==> src/rtl/alu_share_arb.sv <==
// alu_share_arb: shares one combinational 8-bit ALU between the core execute
// path (port 0) and the helper/debug path (port 1). Each accepted request is
// latched, presented to the ALU for one EXEC cycle, and its result is held in
// a per-port response register until that requester consumes it.
module alu_share_arb #(
   parameter int FIXED_PRIO = 0,
   parameter int CNT_W      = 16
) (
   input  logic             clk,
   input  logic             rst_n,
   input  logic             req0_valid,
   input  logic [3:0]       req0_cmd,
   input  logic [7:0]       req0_a,
   input  logic [7:0]       req0_b,
   input  logic             req0_sc,
   output logic             req0_ready,
   input  logic             req1_valid,
   input  logic [3:0]       req1_cmd,
   input  logic [7:0]       req1_a,
   input  logic [7:0]       req1_b,
   input  logic             req1_sc,
   output logic             req1_ready,
   output logic             rsp0_valid,
   input  logic             rsp0_ready,
   output logic [7:0]       rsp0_rslt,
   output logic [2:0]       rsp0_flags,
   output logic             rsp1_valid,
   input  logic             rsp1_ready,
   output logic [7:0]       rsp1_rslt,
   output logic [2:0]       rsp1_flags,
   output logic [CNT_W-1:0] done0_cnt,
   output logic [CNT_W-1:0] done1_cnt,
   output logic [3:0]       alu_cmd,
   output logic [7:0]       alu_inA,
   output logic [7:0]       alu_inB,
   output logic             alu_sc_i,
   input  logic [7:0]       alu_rslt,
   input  logic             alu_sc_o,
   input  logic             alu_pari,
   input  logic             alu_one,
   output logic             busy
);

   localparam logic [0:0] ST_IDLE = 1'b0;
   localparam logic [0:0] ST_EXEC = 1'b1;

   localparam logic [CNT_W-1:0] CNT_ONE = {{(CNT_W-1){1'b0}}, 1'b1};
   localparam logic [CNT_W-1:0] CNT_MAX = {CNT_W{1'b1}};

   logic [0:0] state;
   logic [3:0] op_cmd;
   logic [7:0] op_a;
   logic [7:0] op_b;
   logic       op_sc;
   logic       owner;
   logic       last_grant;

   logic       elig0;
   logic       elig1;
   logic       grant;
   logic       accept;

   // A port with an unconsumed response is never granted; ties are broken by
   // fixed priority or by alternating away from the last granted port.
   always_comb begin
      elig0 = req0_valid && !rsp0_valid;
      elig1 = req1_valid && !rsp1_valid;
      grant = 1'b0;
      if (elig0 && !elig1) begin
         grant = 1'b0;
      end else if (elig1 && !elig0) begin
         grant = 1'b1;
      end else if (FIXED_PRIO != 0) begin
         grant = 1'b0;
      end else begin
         grant = ~last_grant;
      end
      req0_ready = rst_n && (state == ST_IDLE) && !grant && elig0;
      req1_ready = rst_n && (state == ST_IDLE) &&  grant && elig1;
      accept     = req0_ready || req1_ready;
   end

   // ALU inputs come from the operand registers only during EXEC, zero otherwise.
   always_comb begin
      busy     = (state == ST_EXEC);
      alu_cmd  = busy ? op_cmd : 4'b0000;
      alu_inA  = busy ? op_a   : 8'h00;
      alu_inB  = busy ? op_b   : 8'h00;
      alu_sc_i = busy ? op_sc  : 1'b0;
   end

   // Two-state sequencer: latch the granted request on accept, then spend one EXEC cycle.
   always_ff @(posedge clk or negedge rst_n) begin
      if (!rst_n) begin
         state      <= ST_IDLE;
         owner      <= 1'b0;
         last_grant <= 1'b1;
         op_cmd     <= 4'b0000;
         op_a       <= 8'h00;
         op_b       <= 8'h00;
         op_sc      <= 1'b0;
      end else begin
         case (state)
            ST_IDLE: begin
               if (accept) begin
                  state      <= ST_EXEC;
                  owner      <= grant;
                  last_grant <= grant;
                  op_cmd     <= grant ? req1_cmd : req0_cmd;
                  op_a       <= grant ? req1_a   : req0_a;
                  op_b       <= grant ? req1_b   : req0_b;
                  op_sc      <= grant ? req1_sc  : req0_sc;
               end
            end
            default: begin
               state <= ST_IDLE;
            end
         endcase
      end
   end

   // Port 0 response register: capture at the end of its EXEC, clear on consumption.
   always_ff @(posedge clk or negedge rst_n) begin
      if (!rst_n) begin
         rsp0_valid <= 1'b0;
         rsp0_rslt  <= 8'h00;
         rsp0_flags <= 3'b000;
      end else begin
         if (rsp0_valid && rsp0_ready) begin
            rsp0_valid <= 1'b0;
         end
         if ((state == ST_EXEC) && !owner) begin
            rsp0_valid <= 1'b1;
            rsp0_rslt  <= alu_rslt;
            rsp0_flags <= {alu_sc_o, alu_pari, alu_one};
         end
      end
   end

   // Port 1 response register: capture at the end of its EXEC, clear on consumption.
   always_ff @(posedge clk or negedge rst_n) begin
      if (!rst_n) begin
         rsp1_valid <= 1'b0;
         rsp1_rslt  <= 8'h00;
         rsp1_flags <= 3'b000;
      end else begin
         if (rsp1_valid && rsp1_ready) begin
            rsp1_valid <= 1'b0;
         end
         if ((state == ST_EXEC) && owner) begin
            rsp1_valid <= 1'b1;
            rsp1_rslt  <= alu_rslt;
            rsp1_flags <= {alu_sc_o, alu_pari, alu_one};
         end
      end
   end

   // Saturating counts of responses each port has consumed.
   always_ff @(posedge clk or negedge rst_n) begin
      if (!rst_n) begin
         done0_cnt <= '0;
         done1_cnt <= '0;
      end else begin
         if (rsp0_valid && rsp0_ready && (done0_cnt != CNT_MAX)) begin
            done0_cnt <= done0_cnt + CNT_ONE;
         end
         if (rsp1_valid && rsp1_ready && (done1_cnt != CNT_MAX)) begin
            done1_cnt <= done1_cnt + CNT_ONE;
         end
      end
   end

endmodule

==> config.mk <==
export PLATFORM = asap7
export DESIGN_NAME = alu_share_arb
export DESIGN_NICKNAME = d
export VERILOG_FILES = /design/src/rtl/alu_share_arb.sv
export SDC_FILE = /design/constraint.sdc
export NUM_CORES = 1
export LEC_CHECK = 0
export BUFFER_PORTS_ARGS = -buffer_cell BUFx2_ASAP7_75t_R
export CAP_MARGIN = 20
export CELL_PAD_IN_SITES_DETAIL_PLACEMENT = 0
export CELL_PAD_IN_SITES_GLOBAL_PLACEMENT = 1
export CORE_MARGIN = 1
export CORE_UTILIZATION = 35
export CORNER = TC
export CTS_CLUSTER_SIZE = 25
export DETAILED_ROUTE_END_ITERATION = 16
export GPL_TIMING_DRIVEN = 0
export PLACE_DENSITY = 0.74
export SKIP_CTS_REPAIR_TIMING = 1
export SLEW_MARGIN = 20
export SYNTH_ARGS = -nofsm -noshare
export SYNTH_HDL_FRONTEND = slang
export SYNTH_SLANG_ARGS = --single-unit
==> constraint.sdc <==
# times in ps, capacitances in fF
create_clock -name clk -period 350 [get_ports clk]
set_input_delay 35 -clock clk [delete_from_list [all_inputs] [get_ports clk]]
set_output_delay 35 -clock clk [all_outputs]
set_load 5 [all_outputs]
==> flow_summary.yaml, run 1 <==
outcome:
  status: "finished clean"
setup_path:
  path_common_cell: "BUFx2"
  crit_path_start_kind: "flop"
  cp_max_fo: 10
  crit_family: "buffers and inverters"
  crit_required_ps: 315
  worstPathCellList: "BUFx2, OA211x2, NAND2x2, BUFx4f, INVx1, BUFx2"
  end_kind: "primary output"
  cp_slowest_cell: "DFFASRHQNx1"
  cp_num_buf_inv: 4
  cp_slowest_stage_delay_ps: 57
  arrival_ps: 293
  worst-setup-path-type: "reg2out"
power:
  peakVddDrop_uv: 3630
  clkPwrFrac_pct: 13.3
  power_frac_comb_pct: 48.6
  p_sw_share_pct: 41.5
  power.total_w: 0.00138
  power_density_nw_per_um2: 17200
  pwr-share-seq_pct: 38.1
  leakage_nw: 54.0
  p_int_w: 0.000810
  p_sw_w: 0.000575
grt:
  grt_max_degree: 36
  gr-total-overflow: 0
  grtUsageTotal_pct: 7.50
  grt_pass1_vias: 4296
  grt_pass1_wl_um: 2140
detailed_routing:
  first_pass_iters: 4
  m2Wirelength_um: 536
  m3_length_um: 633
  ant_nets: 0
  wl_m4_um: 104
  via_per_inst: 6.05
  wl_per_cell_um: 1.78
  routed_wl_um: 1370
  drc: 0
  drt_iter0_drc: 121
  vias: 4671
sta:
  final.min_clock_period_ps: 328
  grt_setup_unrepaired: "false"
  worst_slew_pin_slew_ps: 97.1
  hold_violations: 0
  fmaxAchievable_mhz: 3050
  maxSlewViolCount: 0
  setup_ws_ps: 21.9
  slew_headroom_pct: 69.7
  hold_ws_ps: 3.55
  setup_viol: 0
  final.period_utilization_pct: 93.7
  skew_ps: 4.47
placed_design:
  dpl.hpwl_um: 1010
  portBuffers: 138
  dp_slack_ps: 26.8
  routabilityCongestion: 0.554
  dp_cells: 701
final_layout:
  fill_cells: 890
  antennaDiodeCount: 0
  finalCoreUtilization_pct: 49.6
  areaGrowthSynthToFinish_pct: 39.7
  layoutNonFillerInstCount: 772
  final_common_cell: "BUFx2"
  mostFrequentLayoutCells: "BUFx2, INVx1, DFFASRHQNx1, TIEHIx1, NOR2x1"
  fin_nets: 732
  drive_gt1_share_pct: 42.2
clock_network:
  insertion_delay_ps: 65
  cts_inserted_buffers: 9
  cts-htree-levels: 3
  clockBufferDepth: 2
  cts_tree: "built"
  root_buffer: "BUFx4"
  clk_pin_slew_worst_paths_ps: 24
  cts_sinks: 80
yosys:
  async_reset_ff_share_pct: 100
  synth.avg_cell_area_um2: 0.149
  synth_warnings: 1
  synth_ff_type: "DFFASRHQNx1"
  synth_cells: 388
  synth_cell_types: 29
  yosys.area.top_type: "DFFASRHQNx1"
  netlist_area_um2: 57.7
  yosysSeqAreaShare_pct: 52.6
  yosys.area.top_type_share_pct: 52.6
  synth-seq-cells: 80
  synth_area_leaders: "DFFASRHQNx1, INVx1, NOR2x1"
die:
  pin_count: 139
  die_w_um: 14.8
  die-area_um2: 220
  die_h_um: 14.8
  core-area_um2: 162
  num_rows: 47
  start_util_pct: 35.5
min_path:
  hp-class: "in2reg"
flow_run:
  max_cap_violations: 0
metal layers:
layer | vias up | share of wire [%] | track usage [%]
M4 | 102 | 7.6 | 2.24
M6 | 0 | 0 | 0
M7 | - | 0 | 0
M1 | 1757 | - | -
M3 | 303 | 46 | 13.7
M5 | 0 | 7.2 | 4.35
M2 | 2509 | 39 | 16.8
flip-flops by register name, indices dropped and copies added (netlist names):
signal / cells
owner: 1
rsp0_flags: 3
rsp1_rslt: 8
rsp1_flags: 3
busy: 1
op_a: 8
last_grant: 1
op_sc: 1
rsp0_valid: 1
op_cmd: 4
op_b: 8
done1_cnt: 16
done0_cnt: 16
rsp1_valid: 1
rsp0_rslt: 8
path summary, 6_finish.rpt:
path | start | to | slack, ps | depth (start not counted)
setup / recovery | rsp1_valid | req1_ready | 22 | 6
hold / removal | rsp0_ready | rsp0_valid | 4 | 3
setup reg to reg | done0_cnt[1] | done0_cnt[10] | 44 | 5
hold reg to reg | op_cmd[2] | op_cmd[2] | 57 | 1
max in group asynchronous | rst_n | done0_cnt[10] | 279 | 4
min in group asynchronous | rst_n | rsp1_rslt[5] | 15 | 4
power groups by stage:
stage | Combinational, W | Sequential, W | Clock, W
finish | 0.000673 | 0.000528 | 0.000184
global route | 0.000703 | 0.000537 | 0.000197
CTS | 0.000632 | 0.000529 | 0.000188
detailed placement | 0.000629 | 0.000538 | 0
global placement | 0.000625 | 0.000536 | 0
floorplan | 0.000472 | 0.000524 | 0
worst min-delay path: stages:
cell and delay, ps:
BUFx2 16, INVx1 11, AO21x1 21
area by class of cell:
cell class	instances	area (um2)	share of cell area, %
Buffer	16	1.31	1.63
Clock buffer	13	1.60	1.99
Clock inverter	3	0.248	0.307
Inverter	90	3.94	4.88
Multi-Input combinational cell	200	22.1	27.5
Sequential cell	80	30.3	37.6
Tap cell	94	2.74	3.40
Tie cell	80	3.50	4.34
Timing Repair Buffer	196	14.8	18.4
kinds of logic after synthesis:
| kind of cell | share of synthesized area (%) |
|---|---|
| other | 0.0758 |
| AO/OA/AOI/OAI | 14.4 |
| buffers and inverters | 9.12 |
| XOR/XNOR | 5.48 |
| AND/OR/NAND/NOR | 18.4 |
| flip-flops | 52.6 |
synth_stat cells, types with 2 or more instances:
master and count:
XNOR2x1 8, OA222x2 20, NOR3x1 2, AND4x1 2, OA211x2 3, INVx1 90, NAND2x1 8, OAI21x1 5
OR3x1 13, NOR2x1 40, OR5x1 4, AO21x1 25, AOI22x1 4, OR4x1 16, XNOR2x2 11, OR2x2 5
OR4x2 2, DFFASRHQNx1 80, BUFx2 15, OA21x2 7, AND3x1 13, AND2x2 7, AOI21x1 2
per-stage QoR:
step           area (um2)  TNS, ps
2_1_floorplan        61.2        0
3_3_place_gp         74.0     -947
3_5_place_dp         74.6        0
4_1_cts              76.5    -19.8
5_1_grt              80.6        0
6_report             80.6        0
No activity file was read; power rests on OpenSTA's default activity.
==> run 2, diff against run 1 <==
ABC_AREA = 1   (was unset)
CTS_CLUSTER_DIAMETER = 30   (was unset)
HOLD_SLACK_MARGIN = 5.0   (was unset)
PLACE_DENSITY = 0.73   (was 0.74)
==> flow_summary.yaml, run 2 <==
final_layout:
  fill_cells: 1102
  finalCoreUtilization_pct: 48.6
  stdcell_area_um2: 96.2
  drive_gt1_share_pct: 42.0
  final_common_cell: "BUFx2"
  mostFrequentLayoutCells: "BUFx2, INVx1, NOR2x1, DFFASRHQNx1, TIEHIx1"
  layoutNonFillerInstCount: 953
  areaGrowthSynthToFinish_pct: 37.6
  top_regs: "done0_cnt x16, done1_cnt x16"
  fin_nets: 903
  seq_area_um2: 30.3
  multi_input_area_um2: 33.9
  antennaDiodeCount: 0
die:
  die-area_um2: 260
  pin_count: 139
  start_util_pct: 35.3
  die_h_um: 16.1
  core-area_um2: 198
  die_w_um: 16.1
  num_rows: 52
power:
  leakage_nw: 68.5
  peakVddDrop_uv: 3230
  power.total_w: 0.00158
  power_density_nw_per_um2: 16500
yosys:
  yosys.area.top_type_share_pct: 43.4
  yosysMostFrequentCell: "INVx1"
  netlist_area_um2: 69.9
  yosys.area.top_type: "DFFASRHQNx1"
  synth_cell_types: 27
  synth_common_cells: "INVx1, NOR2x1, DFFASRHQNx1, OAI21x1, NAND2x1"
  yosysSeqAreaShare_pct: 43.4
  synth_area_leaders: "DFFASRHQNx1, NOR2x1, OAI21x1"
  synth-seq-cells: 80
  synth_ff_type: "DFFASRHQNx1"
  synth_warnings: 1
  synth_cells: 523
  synth.avg_cell_area_um2: 0.134
  async_reset_ff_share_pct: 100
sta:
  skew_ps: 4.96
  hold_violations: 0
  grt_setup_unrepaired: "false"
  maxSlewViolCount: 0
  setup_viol: 0
  worst_slew_pin_slew_ps: 120
  hold_ws_ps: 16.7
  slew_headroom_pct: 62.5
  final.min_clock_period_ps: 303
  fmaxAchievable_mhz: 3300
  final.period_utilization_pct: 86.7
placed_design:
  dpl.hpwl_um: 1180
  dp_cells: 846
  placed_cell_area_um2: 87.1
  portBuffers: 138
  routabilityCongestion: 0.534
setup_path:
  crit_family: "buffers and inverters"
  crit_required_ps: 315
  crit_path_start_kind: "primary input"
  cp_max_fo: 29
  cp_slowest_stage_delay_ps: 38
  end_kind: "primary output"
  arrival_ps: 268
  cp_num_cells: 9
  cp_num_buf_inv: 7
  reg2regPathDepth: 6
  path_common_cell: "BUFx2"
  worst-setup-path-type: "in2out"
  cp_slowest_cell: "OA211x2"
  worstPathCellList: "BUFx2, BUFx2, BUFx2, BUFx3, BUFx16f, BUFx16f, AND2x2, OA211x2, BUFx2"
min_path:
  hp-class: "in2reg"
  whs_path_depth: 5
detailed_routing:
  first_pass_iters: 3
  vias: 5314
  via_per_inst: 5.58
  wl_per_cell_um: 1.61
  drt_iter0_drc: 93
  routed_wl_um: 1540
  drc: 0
  ant_nets: 0
clock_network:
  insertion_delay_ps: 66
  clk_pin_slew_worst_paths_ps: 28
  cts-htree-levels: 3
  cts_tree: "built"
  clockBufferDepth: 2
  cts_inserted_buffers: 9
  root_buffer: "BUFx4"
  cts_sinks: 80
grt:
  grt_pass1_vias: 4958
  gr-total-overflow: 0
  grtUsageTotal_pct: 7.10
  grt_max_degree: 30
  grt_pass1_wl_um: 2400
outcome:
  status: "finished clean"
flow_run:
  max_cap_violations: 0
[run 2: path summary, 6_finish.rpt]
kind,from,endpoint,slack (ps)
max in group asynchronous,rst_n,last_grant,255
max reg2reg,done0_cnt[3],done0_cnt[11],64
min in group asynchronous,rst_n,done0_cnt[14],21
min reg2reg,done1_cnt[15],done1_cnt[15],61
min,req0_a[5],op_a[5],17
max,rst_n,req0_ready,47
[run 2: power by group]
group	internal, W	total [W]	switching (W)
combinational	0.000360	0.000868	0.000508
clock	0.0000713	0.000186	0.000114
sequential	0.000419	0.000530	0.000112
[run 2: layout make-up]
cell class                      instances  share of cell area (%)
Buffer                                 16                    1.32
Multi-Input combinational cell        330                    35.3
Clock buffer                           10                    1.17
Inverter                               96                    4.52
Tap cell                              104                    3.15
Tie cell                               80                    3.64
Clock inverter                          6                    1.38
Timing Repair Buffer                  231                    18.0
Sequential cell                        80                    31.5
[run 2: logic make-up (layout without fill, tap and decap cells)]
group | Yosys count | after routing | synth area share (%)
flip-flops | 80 | 80 | 43.4
XOR/XNOR | 20 | 20 | 4.61
other | 1 | 80 | 0.0626
buffers and inverters | 112 | 359 | 8.03
AND/OR/NAND/NOR | 214 | 214 | 29.2
AO/OA/AOI/OAI | 96 | 96 | 14.7
[run 2: stage by stage]
step                setup TNS, ps  setup WS [ps]
CTS                             0           53.9
global route                    0           38.4
finish                          0           46.6
detailed placement              0           19.9
global placement            -1238          -58.9
floorplan                       0           86.8
[run 2: worst reg2reg max path, stage by stage (launching register included)]
cell         delay [ps]
DFFASRHQNx1          84
NOR2x2               29
NAND2x2              24
NOR2x2               28
AOI21x1              59
NOR2x1               27
AOI21x1              17
[run 2: metal layers]
metal  up-vias  global-route usage, %  wire length [um]
M7           -                      0                 0
M6           0                      0                 0
M5           0                   3.18                79
M4          82                   2.01               111
M3         240                   13.7               735
M2        2858                   16.0               609
M1        2134                      -                 -
==> run 3, diff against run 2 <==
CORE_UTILIZATION = 42   (was 35)
GPL_ROUTABILITY_DRIVEN = 0   (was unset)
PLACE_DENSITY = 0.84   (was 0.73)
==> flow_summary.yaml, run 3 (synthesized netlist as in run 2, its figures left out) <==
grt:
  m3_usage_pct: 16.2
  grtUsageTotal_pct: 8.13
  busiest_layer: "M2"
  grtUsagem4_pct: 2.68
  grtUsagem2_pct: 17.6
  grt_max_degree: 30
  grt_pass1_wl_um: 2350
  grt_pass1_vias: 4995
  gr-total-overflow: 0
placed_design:
  portBuffers: 138
  dpl.hpwl_um: 1160
  dp_cells: 836
die:
  pin_count: 139
  die_w_um: 14.9
  die_h_um: 14.9
  start_util_pct: 42.9
  core-area_um2: 163
  num_rows: 47
  die-area_um2: 222
sta:
  tns_ps: 0
  slew_headroom_pct: 59.1
  maxSlewViolCount: 0
  grt_setup_unrepaired: "false"
  final.min_clock_period_ps: 298
  skew_ps: 4.34
  hold_violations: 0
  setup_viol: 0
  worst_slew_pin_slew_ps: 131
  fmaxAchievable_mhz: 3360
  final.period_utilization_pct: 85.1
clock_network:
  insertion_delay_ps: 66
  clk_pin_slew_worst_paths_ps: 27
  cts_sinks: 80
  cts-htree-levels: 3
  clockBufferDepth: 2
  cts_inserted_buffers: 9
  cts_tree: "built"
  root_buffer: "BUFx4"
detailed_routing:
  first_pass_iters: 2
  via_per_inst: 5.75
  routed_wl_um: 1510
  ant_nets: 0
  vias: 5371
  drt_iter0_drc: 71
  wl_per_cell_um: 1.62
  drc: 0
  m2Wirelength_um: 571
  wl_m4_um: 117
  m3_length_um: 741
min_path:
  hp-class: "in2reg"
setup_path:
  cp_max_fo: 28
  crit_path_start_kind: "primary input"
  arrival_ps: 263
  worst-setup-path-type: "in2out"
  end_kind: "primary output"
  crit_required_ps: 315
final_layout:
  fin_nets: 894
  mostFrequentLayoutCells: "BUFx2, INVx1, NOR2x1, DFFASRHQNx1, TIEHIx1"
  top_regs: "done0_cnt x16, done1_cnt x16"
  fill_cells: 921
  areaGrowthSynthToFinish_pct: 35.3
  antennaDiodeCount: 0
  finalCoreUtilization_pct: 58.0
  drive_gt1_share_pct: 41.4
  final_common_cell: "BUFx2"
  layoutNonFillerInstCount: 934
power:
  peakVddDrop_uv: 3350
  power_density_nw_per_um2: 16700
  leakage_nw: 67.8
outcome:
  status: "finished clean"
flow_run:
  max_cap_violations: 0
run 3: path summary, 6_finish.rpt:
kind                          startpoint  cells after the start             to  slack (ps)
setup reg to reg            done0_cnt[3]                      6   done0_cnt[8]          62
min in group asynchronous          rst_n                      5  done0_cnt[14]          20
hold / removal                rsp0_ready                      4     rsp0_valid           9
setup / recovery                   rst_n                      9     req0_ready          52
hold reg to reg            done1_cnt[15]                      1  done1_cnt[15]          60
max in group asynchronous          rst_n                      6     last_grant         260
run 3: routing by layer:
metal  up-vias  share of wire, %
M7           -                 0
M6           0                 0
M5           0               5.2
M4          89               7.8
M3         285                49
M2        2881                38
M1        2116                 -
run 3: power by group:
part           total (W)  internal [W]  switching [W]
clock           0.000179     0.0000777       0.000101
combinational   0.000868      0.000359       0.000509
sequential      0.000532      0.000419       0.000113
total            0.00158      0.000856       0.000724
run 3: critical path, stage by stage:
cell and delay (ps):
BUFx2 15, BUFx2 17, BUFx2 17, BUFx3 20, BUFx16f 24, BUFx16f 27
AND2x2 30, OA211x2 37, BUFx2 29
run 3: cell type report:
cell class | instances | area [um2] | share of cell area [%]
clock buffer | 11 | 1.33 | 1.40
sequential | 80 | 30.3 | 32.1
inverter | 96 | 4.34 | 4.59
tie | 80 | 3.50 | 3.70
tap | 94 | 2.74 | 2.90
buffer | 16 | 1.27 | 1.34
multi-input combinational | 330 | 33.9 | 35.9
clock inverter | 5 | 0.452 | 0.478
timing repair buffer | 222 | 16.7 | 17.7
run 3: per-stage QoR:
| stage | area [um2] | hold slack, ps | setup WS, ps | total power [W] |
|---|---|---|---|---|
| floorplan | 73.4 | 8.33 | 86.8 | 0.00118 |
| global placement | 86.2 | 60.6 | -53.7 | 0.00135 |
| detailed placement | 86.8 | 49.3 | 17.6 | 0.00136 |
| CTS | 88.6 | -26.8 | 55.4 | 0.00154 |
| global route | 94.6 | 5.14 | 41.0 | 0.00164 |
| finish | 94.6 | 9.15 | 52.2 | 0.00158 |
